$ cat config.mk
export PLATFORM = asap7
export DESIGN_NAME = bmf_h_seq_decoder
export DESIGN_NICKNAME = d
export VERILOG_FILES = /design/src/rtl/bmf_h_seq_decoder.sv
export SDC_FILE = /design/constraint.sdc
export NUM_CORES = 1
export LEC_CHECK = 0
export CORE_MARGIN = 1
export CORE_UTILIZATION = 60
export CORNER = TC
export DETAILED_ROUTE_END_ITERATION = 6
export DONT_BUFFER_PORTS = 1
export PLACE_DENSITY = 0.86
export SLEW_MARGIN = 0
export SYNTH_ARGS = -nofsm -noshare
export SYNTH_HDL_FRONTEND = slang
export SYNTH_SLANG_ARGS = --single-unit
$ cat constraint.sdc
# times in ps, capacitances in fF
create_clock -name clk -period 272 [get_ports clk]
set_input_delay 13.6 -clock clk [delete_from_list [all_inputs] [get_ports clk]]
set_output_delay 13.6 -clock clk [all_outputs]
set_load 2 [all_outputs]
$ cat src/rtl/bmf_h_seq_decoder.sv
// Sequential decompressor: rebuilds an M-bit output vector as the Boolean product of a
// K-bit latent vector with a run-time loadable basis H, one factor per cycle. Optional macro BMF_H_XOR_EN.
module bmf_h_seq_decoder #(
    parameter int K = 4,
    parameter int M = 5,
    parameter logic [K*M-1:0] H_INIT = 20'h82082,
    localparam int CW = (K > 1) ? $clog2(K) : 1
) (
    input  logic          clk,
    input  logic          rst,
    input  logic          cfg_we,
    input  logic [CW-1:0] cfg_row,
    input  logic [M-1:0]  cfg_data,
    output logic          cfg_busy,
    input  logic          in_valid,
    output logic          in_ready,
    input  logic [K-1:0]  in_k,
    output logic          out_valid,
    input  logic          out_ready,
    output logic [M-1:0]  out_po
);

    typedef enum logic [1:0] {S_IDLE, S_ACCUM, S_DONE} state_t;

    localparam logic [CW-1:0] LAST_IDX = CW'(K - 1);

    state_t        state_q;
    logic [M-1:0]  acc_q;
    logic [M-1:0]  po_q;
    logic [CW-1:0] idx_q;
    logic [K-1:0]  kcap_q;
    logic [M-1:0]  h_rows [K];
    logic [M-1:0]  row_sel;
    logic [M-1:0]  row_mix;
    logic [M-1:0]  acc_d;
    logic          cfg_ok;

    // A write only lands in IDLE without a competing input, so H is frozen while decoding.
    assign cfg_ok = cfg_we && (state_q == S_IDLE) && !in_valid && (int'(cfg_row) < K);

    genvar gi;
    generate
        for (gi = 0; gi < K; gi++) begin : g_row
            logic [M-1:0] row_q;
            always_ff @(posedge clk) begin
                if (rst) begin
                    row_q <= H_INIT[gi*M +: M];
                end else if (cfg_ok && (cfg_row == CW'(gi))) begin
                    row_q <= cfg_data;
                end
            end
            assign h_rows[gi] = row_q;
        end
    endgenerate

    assign row_sel = h_rows[idx_q];

`ifdef BMF_H_XOR_EN
    assign row_mix = acc_q ^ row_sel;
`else
    assign row_mix = acc_q | row_sel;
`endif

    assign acc_d = kcap_q[idx_q] ? row_mix : acc_q;

    always_ff @(posedge clk) begin
        if (rst) begin
            state_q <= S_IDLE;
            acc_q   <= '0;
            po_q    <= '0;
            idx_q   <= '0;
            kcap_q  <= '0;
        end else begin
            case (state_q)
                S_IDLE: begin
                    if (in_valid) begin
                        kcap_q  <= in_k;
                        acc_q   <= '0;
                        idx_q   <= '0;
                        state_q <= S_ACCUM;
                    end
                end
                S_ACCUM: begin
                    acc_q <= acc_d;
                    idx_q <= idx_q + CW'(1);
                    if (idx_q == LAST_IDX) begin
                        // Result is latched separately so out_po holds outside DONE.
                        po_q    <= acc_d;
                        idx_q   <= '0;
                        state_q <= S_DONE;
                    end
                end
                S_DONE: begin
                    if (out_ready) begin
                        state_q <= S_IDLE;
                    end
                end
                default: state_q <= S_IDLE;
            endcase
        end
    end

    assign in_ready  = (state_q == S_IDLE);
    assign cfg_busy  = (state_q != S_IDLE);
    assign out_valid = (state_q == S_DONE);
    assign out_po    = po_q;

endmodule
# Word-level counts from Yosys, hierarchy flattened
# Index checks and enable logic that the tools add are counted.
# op_classes
reduce_logical,15
order_cmp,2
n_eq_ne,9
n_addsub,1
bitwise,2
mux,15
# op_table
cell,count
$mux 5,4
$bmux 5 s2,1
$mux 2,5
$pmux 5 s2,1
$eq 2x2->1 const B,4
$logic_and 1x1->1,6
$pmux 2 s3,1
$reduce_and 2->1,3
$or 5x5->5,1
$eq 2x1->1 const B,2
$logic_not 2->1,2
$ne 2x2->1 const B,2
$pmux 2 s2,1
$reduce_bool 2->1,2
$ge 3x3->1 const B,1
$lt 2x3->1 const B,1
$not 2->3,1
$reduce_and 3->1,1
$add 2x1->2 const B,1
$bmux 1 s2,1
$ne 2x1->1 const B,1
$logic_not 1->1,1
$mux 1,1
# totals
input_bits,16
register_bits,38

# Depth between registers and ports, before layout
# Gate-level depths: netlist of run 1.
# depth
depth_word,7
depth_mapped,5

# Worst setup path before layout of run 1
# No wires, ideal clock.
# synth_timing
path_kind,flip-flop to flip-flop
from,register state_q[0]
to,register g_row[2].row_q[0]
t_arrival_ps,206.4
setup_slack_ps,45.5
path_buffers,1
required_ps,251.9
synth_period_minus_slack_ps,226.5
path_stages_with_launch,6
setup_ps,20.1
cell_sequence,DFFHQNx1 NAND2x2 OR5x1 BUFx6f NAND2x1 OA211x2
# synth_between
elab_chain_len,4
# synth_lines
element,line,source
"start, declared",27,state_t state_q;
"start signal, assigned",68,state_q <= S_IDLE;
"start signal, assigned",80,state_q <= S_ACCUM;
"start signal, assigned",90,state_q <= S_DONE;
$logic_not 2->1,39,assign cfg_ok = cfg_we && (state_q == S_IDLE) && !in_valid && (int'(cfg_row) < K);
$logic_and 1x1->1 (2 in a row),39,
$logic_and 1x1->1,48,end else if (cfg_ok && (cfg_row == CW'(gi))) begin
"end signal, assigned",47,row_q <= H_INIT[gi*M +: M];
"end signal, assigned",49,row_q <= cfg_data;
"end, declared",44,logic [M-1:0] row_q;
# Every way passes these cells.
# A chain may end at the register's enable or synchronous reset.

# Worst setup path in the final report of run 1
# layout_timing
from,register state_q[1]
to,register g_row[3].row_q[1]
# layout_between
elab_chain_len,4
# layout_lines
element,line
$logic_not 2->1,39
$logic_and 1x1->1 (2 in a row),39
$logic_and 1x1->1,48
"end signal, assigned",47
"end signal, assigned",49
"end, declared",44
# Every way passes these cells.

==> results of run 1 <==
-- flip-flops by register name, indices dropped and copies added, names as in the netlist --
register,flops
state_q,2
idx_q,2
g_row.row_q,20
acc_q,5
kcap_q,4
out_po,5
-- area by class of cell --
cell class	instances	share of cell area, %
multi-input cells	119	47.2
clock inverters	2	0.484
well taps	48	4.65
clock buffers	6	1.60
flip-flops and latches	38	36.8
inverters	14	2.08
repair buffers	29	7.16
-- Yosys cell counts, types with 2 or more instances --
cell type	instances
DFFHQNx1	38
NAND2x1	25
OA211x2	20
AND2x2	19
INVx1	13
AO211x2	12
BUFx2	8
AO21x1	5
AO22x1	5
AOI221x1	5
OAI22x1	5
BUFx6f	4
OA21x2	4
OR2x2	4
OR5x1	4
OR3x1	3
AND3x1	2
-- stage by stage --
stage | cell area, µm² | std cells | util (%) | hold slack (ps) | setup WS, ps
after detailed placement | 27.6 | 222 | 63.6 | 10.4 | 12.0
after floorplan | 27.2 | 184 | - | 19.3 | 45.5
after global placement | 27.6 | 222 | 63.6 | 10.6 | 17.2
final | 30.1 | 256 | 69.4 | 2.92 | 8.00
after global routing | 30.1 | 256 | 69.4 | 0.104 | 2.82
after CTS | 30.0 | 254 | 69.1 | 1.00 | 10.2
-- worst max-delay path by stage --
stage                                 start                             end  slack, ps
floorplan           state_q[0]$_SDFFE_PP0P_  g_row[2].row_q[0]$_SDFFE_PP0P_         45
global route        state_q[1]$_SDFFE_PP0P_  g_row[3].row_q[0]$_SDFFE_PP0P_          3
CTS                 state_q[1]$_SDFFE_PP0P_  g_row[3].row_q[1]$_SDFFE_PP0P_         10
global placement    state_q[1]$_SDFFE_PP0P_  g_row[3].row_q[1]$_SDFFE_PP0P_         17
finish              state_q[1]$_SDFFE_PP0P_  g_row[3].row_q[1]$_SDFFE_PP0P_          8
detailed placement  state_q[1]$_SDFFE_PP0P_  g_row[3].row_q[1]$_SDFFE_PP0P_         12
-- timing repair --
action	4_1_cts	5_1_grt
hold buffers	24	2
setup buffers	0	0
gates resized for setup	0	0
hold endpoints to repair	38	2
endpoints found under the setup margin	0	0
-- logic make-up (layout without fill, tap and decap cells) --
family / after synthesis / after routing
DFF: 38 / 38
AOI/OAI and AO/OA: 58 / 58
buffers and inverters: 27 / 51
and+or+nand+nor: 61 / 61
-- layer usage --
layer | share of wire [%] | global-route usage (%)
M2 | 39 | 15.8
M3 | 49 | 15.2
M4 | 9.3 | 3.22
M5 | 2.9 | 1.96
M6 | 0 | 0
M7 | 0 | 0
-- where the power goes --
group	internal, µW	switching (µW)
combinational	21.6	22.6
clock	28.5	56.2
sequential	171	4.07
-- worst min-delay path: stages --
cell and delay (ps):
BUFx2 15, OA211x2 30, BUFx2 19
==> flow_metrics.py, run 1 <==
metrics = {
    "min_path": {
        "hold_path_end": "kcap_q[1]$_SDFFE_PP0P_",
        "hold_depth": 3,
        "min-delay-start": "in_k[1]",
        "hp-class": "in2reg",
    },
    "sta": {
        "tightest_slew_ps": 126,
        "fmax_mhz": 3790,
        "setup_violations": 0,
        "tns_ps": 0,
        "rsz0062_at_grt": "no",
        "finalMaxSlewViolations": 0,
        "fin_worst_skew_ps": 5.66,
        "slew_headroom_pct": 60.5,
        "fin_crit_ps": 264,
        "fin_crit_sh_pct": 97.1,
        "hold_viol_final": 0,
    },
    "die": {
        "die_h_um": 8.74,
        "fp.coreArea_um2": 43.4,
        "io_pins": 24,
        "num_rows": 24,
        "fp.dieW_um": 8.74,
        "initial_core_util_pct": 62.7,
        "dieArea_um2": 76.3,
    },
    "grt": {
        "first_global_vias": 1698,
        "grt_overflow": 0,
        "grt_max_degree": 23,
        "grt.total_usage_pct": 7.45,
        "grt_pass1_wl_um": 739,
    },
    "cells_and_area": {
        "fill_cells": 201,
        "fin_nets": 223,
        "final_cell_mix": "DFFHQNx1, BUFx2, NAND2x1",
        "seqCellArea_um2": 11.1,
        "drive_gt1_share_pct": 47.6,
        "synthToLayoutAreaGrowth_pct": 10.7,
        "layout_commonest_cell": "DFFHQNx1",
        "multi_input_area_um2": 14.2,
        "antenna_cells": 0,
    },
    "logic_synthesis": {
        "synthAdderAreaFrac_pct": 0,
        "ys_ff_latch": 38,
        "synth_cell_type_count": 25,
        "synth-simple-area-share_pct": 20.4,
        "ys.flop_type": "DFFHQNx1",
        "syn_nets": 200,
        "synth_area_leaders": "DFFHQNx1, AO211x2, OA211x2",
        "async_reset_ff_share_pct": 0,
        "syn_inst": 184,
        "yosysTopAreaCell": "DFFHQNx1",
        "netlist.area_leader.share_pct": 40.7,
        "ys_seq_area_share_pct": 40.7,
        "synth.avg_cell_area_um2": 0.148,
        "synth_xor_area_share_pct": 0,
        "netlist_area_um2": 27.2,
        "synth_compound_area_share_pct": 31.9,
        "ys_warn_count": 1,
        "synth_comb_area_leader": "compound AO/OA/AOI/OAI gates",
    },
    "routing": {
        "wl_m4_um": 42,
        "dr_wl_m3_um": 221,
        "wl_m2_um": 175,
        "wirelength_um": 453,
        "routed_via_density": 6.97,
        "via_count": 1785,
        "first_pass_iters": 3,
        "detail_route.wl_per_cell_um": 1.77,
        "drtIter0Drc": 7,
        "ant_nets": 0,
        "drcViolationCount": 0,
    },
    "clocking": {
        "cts_tree": "done",
        "clk_latency_ps": 54,
        "cts.sinks": 38,
        "clk_path_buf_depth": 2,
        "clk_pin_slew_ps": 39,
        "htree_levels": 2,
        "root_buffer": "BUFx2",
        "numCtsBuffers": 5,
    },
    "setup_path": {
        "required_ps": 313,
        "cpPeakStageDelay_ps": 88,
        "cp.depth": 4,
        "r2r_cells": 4,
        "critPathLaunchType": "register",
        "crit_path_cell_trace": "NAND2x2 -> OR5x1 -> NAND2x1 -> OA211x2",
        "worstReg2RegEnd": "g_row[3].row_q[1]$_SDFFE_PP0P_",
        "critPathBufInv": 0,
        "rr_startpoint": "state_q[1]$_SDFFE_PP0P_",
        "worstPathArrival_ps": 305,
        "rrSetupSlack_ps": 8,
        "slowest_stage": "OR5x1",
        "cp_top_family": "simple AND/OR/NAND/NOR gates",
        "worstSetupEndpointType": "register",
        "critPathKind": "reg2reg",
        "worst-path-max-fanout": 10,
    },
    "pwr": {
        "p_total_uw": 304,
        "p_leak_uw": 0.0254,
        "max-vdd-ir-drop_uv": 2220,
        "power_density_mw_per_mm2": 10100,
    },
    "placed_design": {
        "port_buffers": 0,
        "gp_congestion": 0.523,
        "dp_hpwl_um": 329,
    },
    "run": {
        "max_cap_viol_count": 0,
    },
    "status": {
        "status": "finished, final reports clean",
    },
}
Power figures use the tool's default switching activity.
==> run 2: changes to the inputs <==
Settings changed: CORE_UTILIZATION 60 to 38, PLACE_DENSITY 0.86 to 0.63, SLEW_MARGIN 0 to unset.
==> run 2 against run 1 <==
Critical path depth is 1 higher. Combinational power about the same. Clock power rose by 17%. Largest cell class unchanged.
==> flow_metrics.py, run 2 (synthesis results as in run 1) <==
metrics = {
    "sta": {
        "fin_worst_skew_ps": 4.79,
        "hold_viol_final": 0,
        "finalMaxSlewViolations": 0,
        "whs_ps": 3.12,
        "setup_slack_ps": 20.7,
        "rsz0062_at_grt": "no",
        "fin_crit_sh_pct": 92.4,
        "tightest_slew_ps": 124,
        "tns_ps": 0,
        "fin_crit_ps": 251,
        "slew_headroom_pct": 61.2,
        "setup_violations": 0,
        "fmax_mhz": 3980,
    },
    "grt": {
        "grt_use_m4_pct": 1.80,
        "use_m2_pct": 12.9,
        "grt_overflow": 0,
        "busiest_layer": "M2",
        "first_global_vias": 1650,
        "grt.total_usage_pct": 5.51,
        "grt_pass1_wl_um": 772,
        "gr-usage-m3_pct": 10.5,
        "grt_max_degree": 23,
    },
    "pwr": {
        "power_frac_seq_pct": 55.1,
        "power_density_mw_per_mm2": 10300,
        "max-vdd-ir-drop_uv": 2090,
        "p_comb_share_pct": 13.9,
        "p_sw_share_pct": 25.4,
        "p_clk_share_pct": 31.0,
        "power.internal_uw": 237,
        "netSwitchingPower_uw": 80.6,
        "p_leak_uw": 0.0260,
    },
    "routing": {
        "wirelength_um": 463,
        "drtIter0Drc": 57,
        "via_count": 1705,
        "first_pass_iters": 4,
        "ant_nets": 0,
        "detail_route.wl_per_cell_um": 1.70,
        "drcViolationCount": 0,
        "routed_via_density": 6.27,
    },
    "cells_and_area": {
        "synthToLayoutAreaGrowth_pct": 13.2,
        "fin_nets": 225,
        "fin_cells": 272,
        "final_cell_mix": "DFFHQNx1, BUFx2, NAND2x1",
        "layout_commonest_cell": "DFFHQNx1",
        "top_register": "g_row.row_q",
        "antenna_cells": 0,
        "largest_reg_flops": 20,
        "finalInstanceArea_um2": 30.8,
        "drive_gt1_share_pct": 48.1,
    },
    "die": {
        "io_pins": 24,
        "num_rows": 31,
        "fp.coreArea_um2": 70.5,
        "initial_core_util_pct": 38.6,
        "fp.dieW_um": 10.5,
        "die_h_um": 10.5,
        "dieArea_um2": 109,
    },
    "setup_path": {
        "worstSetupEndpointType": "register",
        "worst-path-max-fanout": 10,
        "critPathKind": "reg2reg",
        "required_ps": 318,
        "worstPathArrival_ps": 297,
        "critPathLaunchType": "register",
    },
    "clocking": {
        "numCtsBuffers": 5,
        "cts.sinks": 38,
        "htree_levels": 2,
        "clk_pin_slew_ps": 36,
        "clk_latency_ps": 53,
        "root_buffer": "BUFx2",
        "clk_path_buf_depth": 2,
        "cts_tree": "done",
    },
    "placed_design": {
        "port_buffers": 0,
        "place_inst": 237,
        "post-place-ws_ps": 32.5,
        "gp_congestion": 0.542,
        "dp_hpwl_um": 326,
        "placed_cell_area_um2": 28.1,
    },
    "status": {
        "status": "finished, final reports clean",
    },
    "min_path": {
        "hp-class": "in2reg",
    },
    "run": {
        "max_cap_viol_count": 0,
    },
}
[run 2: path summary, 6_finish.rpt]
kind	cells after the start	from	to	slack, ps
setup / recovery	5	state_q[1]$_SDFFE_PP0P_	g_row[0].row_q[0]$_SDFFE_PP0P_	21
hold / removal	3	in_valid	state_q[0]$_SDFFE_PP0P_	3
setup reg to reg	5	state_q[1]$_SDFFE_PP0P_	g_row[0].row_q[0]$_SDFFE_PP0P_	21
hold reg to reg	1	acc_q[4]$_SDFFE_PP0P_	acc_q[4]$_SDFFE_PP0P_	51
[run 2: metrics by stage]
stage	power (µW)	utilization [%]
finish	318	43.7
global route	327	43.7
CTS	319	43.7
detailed placement	218	39.8
global placement	218	39.8
floorplan	217	-
[run 2: area by class of cell]
type | instances | area (µm²)
multi-input combinational | 119 | 14.2
timing repair buffer | 31 | 2.32
clock buffer | 8 | 0.758
inverter | 14 | 0.627
sequential | 38 | 11.1
tap | 62 | 1.81
fill | 366 | 39.7
[run 2: repair_timing]
item,CTS,global route
endpoints found under the hold margin,38,0
hold buffers,27,0
setup buffers,0,0
gates resized for setup,0,0
[run 2: power by group through the flow]
stage | clock [µW] | sequential [µW] | combinational (µW)
finish | 98.7 | 175 | 44.2
global placement | 0 | 182 | 35.2
floorplan | 0 | 182 | 34.2
global route | 105 | 175 | 46.7
CTS | 99.8 | 175 | 44.5
detailed placement | 0 | 182 | 35.5
[run 2: critical path, cell delays in order, from the launching register on]
cell,delay [ps]
DFFHQNx1,69
NAND2x2,22
OR5x1,83
NAND2x1,21
OA211x2,29
BUFx2,18
[run 2: layer usage]
layer | part of all wire (%) | routed length [µm]
M3 | 48 | 220
M5 | 3.7 | 17
M7 | 0 | 0
M2 | 45 | 207
M4 | 3.9 | 18
M6 | 0 | 0
==> run 3: changes to the inputs <==
Settings changed: HOLD_SLACK_MARGIN set to 12.0.
==> run 3 against run 2 <==
Highest routed layer unchanged. Register-to-register slack worse by 7 ps. Non-clock buffer count rose by 20. First-iteration DRC count shrank 19%. Largest power group unchanged. Final area grew 4.8%. Via count increased by 6.7%. Critical endpoint is now g_row[3].row_q[4]$_SDFFE_PP1P_. Total power up 1.4%. Sequential power about the same.
==> flow_metrics.py, run 3 (synthesis results as in run 1) <==
metrics = {
    "setup_path": {
        "rrSetupSlack_ps": 13,
        "worstSetupEndpointType": "register",
        "r2r_cells": 5,
        "slowest_stage": "OR5x1",
        "critPathBufInv": 1,
        "critPathKind": "reg2reg",
        "crit_path_cell_trace": "NAND2x2 -> OR5x1 -> OR2x2 -> BUFx2 -> AO21x1",
        "cp_top_family": "simple AND/OR/NAND/NOR gates",
        "worst-path-max-fanout": 10,
        "worstPathArrival_ps": 310,
        "cpPeakStageDelay_ps": 84,
        "rr_startpoint": "state_q[1]$_SDFFE_PP0P_",
        "cp.depth": 5,
        "required_ps": 324,
        "crit_start": "state_q[1]$_SDFFE_PP0P_",
        "worstReg2RegEnd": "g_row[3].row_q[4]$_SDFFE_PP1P_",
        "critPathLaunchType": "register",
    },
    "cells_and_area": {
        "antenna_cells": 0,
        "layout_commonest_cell": "BUFx2",
        "synthToLayoutAreaGrowth_pct": 18.6,
        "top_register": "g_row.row_q",
        "final_cell_mix": "BUFx2, DFFHQNx1, NAND2x1",
        "utilization_pct": 45.8,
        "finalInstanceArea_um2": 32.3,
        "largest_reg_flops": 20,
        "fin_cells": 292,
        "drive_gt1_share_pct": 53.0,
        "fin_nets": 245,
    },
    "routing": {
        "wirelength_um": 479,
        "detail_route.wl_per_cell_um": 1.64,
        "drtIter0Drc": 46,
        "first_pass_iters": 4,
        "wl_m2_um": 208,
        "ant_nets": 0,
        "routed_via_density": 6.23,
        "wl_m4_um": 27,
        "drcViolationCount": 0,
        "via_count": 1820,
        "dr_wl_m3_um": 226,
    },
    "grt": {
        "grt.total_usage_pct": 5.71,
        "grt_pass1_wl_um": 804,
        "grt_overflow": 0,
        "grt_max_degree": 23,
        "first_global_vias": 1717,
    },
    "clocking": {
        "root_buffer": "BUFx2",
        "numCtsBuffers": 5,
        "clk_latency_ps": 53,
        "clk_pin_slew_ps": 36,
        "cts.sinks": 38,
        "htree_levels": 2,
        "cts_tree": "done",
        "clk_path_buf_depth": 2,
    },
    "pwr": {
        "power_density_mw_per_mm2": 9980,
        "p_leak_uw": 0.0279,
        "p_total_uw": 322,
        "max-vdd-ir-drop_uv": 2100,
    },
    "placed_design": {
        "gp_congestion": 0.542,
        "placed_cell_area_um2": 28.1,
        "port_buffers": 0,
        "dp_hpwl_um": 326,
        "place_inst": 237,
    },
    "sta": {
        "tns_ps": 0,
        "rsz0062_at_grt": "no",
        "setup_violations": 0,
        "slew_headroom_pct": 61.3,
        "hold_viol_final": 0,
        "finalMaxSlewViolations": 0,
        "fin_crit_sh_pct": 95.0,
        "fmax_mhz": 3870,
        "fin_worst_skew_ps": 4.85,
        "tightest_slew_ps": 124,
        "fin_crit_ps": 259,
    },
    "min_path": {
        "hold_depth": 3,
        "min-delay-start": "rst",
        "hold_path_end": "out_po[0]$_SDFFE_PP0P_",
        "hp-class": "in2reg",
    },
    "die": {
        "num_rows": 31,
        "io_pins": 24,
        "initial_core_util_pct": 38.6,
        "fp.coreArea_um2": 70.5,
        "die_h_um": 10.5,
        "fp.dieW_um": 10.5,
        "dieArea_um2": 109,
    },
    "run": {
        "max_cap_viol_count": 0,
    },
    "status": {
        "status": "finished, final reports clean",
    },
}
[run 3: worst register-to-register path: stages (launching register included)]
cell      delay (ps)
DFFHQNx1          69
NAND2x2           23
OR5x1             85
OR2x2             42
BUFx2             19
AO21x1            20
[run 3: worst max path at each step]
stage | endpoint | slack, ps
floorplan | g_row[2].row_q[0]$_SDFFE_PP0P_ | 45
global placement | g_row[2].row_q[0]$_SDFFE_PP0P_ | 35
detailed placement | g_row[2].row_q[0]$_SDFFE_PP0P_ | 32
CTS | g_row[0].row_q[1]$_SDFFE_PP1P_ | 5
global route | g_row[3].row_q[4]$_SDFFE_PP1P_ | 7
finish | g_row[3].row_q[4]$_SDFFE_PP1P_ | 13
[run 3: power by group]
| part | leakage [µW] | switching (µW) | total [µW] | internal (µW) |
|---|---|---|---|---|
| Combinational | 0.0186 | 23.6 | 48.2 | 24.6 |
| Sequential | 0.00837 | 3.93 | 175 | 171 |
| Clock | 0.000853 | 54.8 | 99.1 | 44.3 |
[run 3: final cells by class]
class / instances / area (µm²)
Inverter: 14 / 0.627
Tap cell: 62 / 1.81
Multi-Input combinational cell: 119 / 14.2
Sequential cell: 38 / 11.1
Clock buffer: 8 / 0.758
Timing Repair Buffer: 51 / 3.78
Fill cell: 360 / 38.2
[run 3: metrics by stage]
stage | hold slack (ps) | setup WS, ps
floorplan | 19.3 | 45.5
global placement | 10.7 | 35.0
detailed placement | 10.6 | 32.5
CTS | 14.5 | 5.27
global route | 13.4 | 7.07
finish | 14.5 | 13.5
[run 3: what timing repair did]
action	CTS	global route
setup buffers	0	0
hold buffers	44	3
resized for setup	0	1
setup endpoints to repair	0	1
hold endpoints to repair	38	3
[run 3: layer usage]
layer | vias up | part of all wire [%] | global-route usage, %
M1 | 746 | - | -
M2 | 979 | 43 | 13.3
M3 | 74 | 47 | 11.0
M4 | 21 | 5.6 | 1.84
M5 | 0 | 3.3 | 1.68
M6 | 0 | 0 | 0
M7 | - | 0 | 0
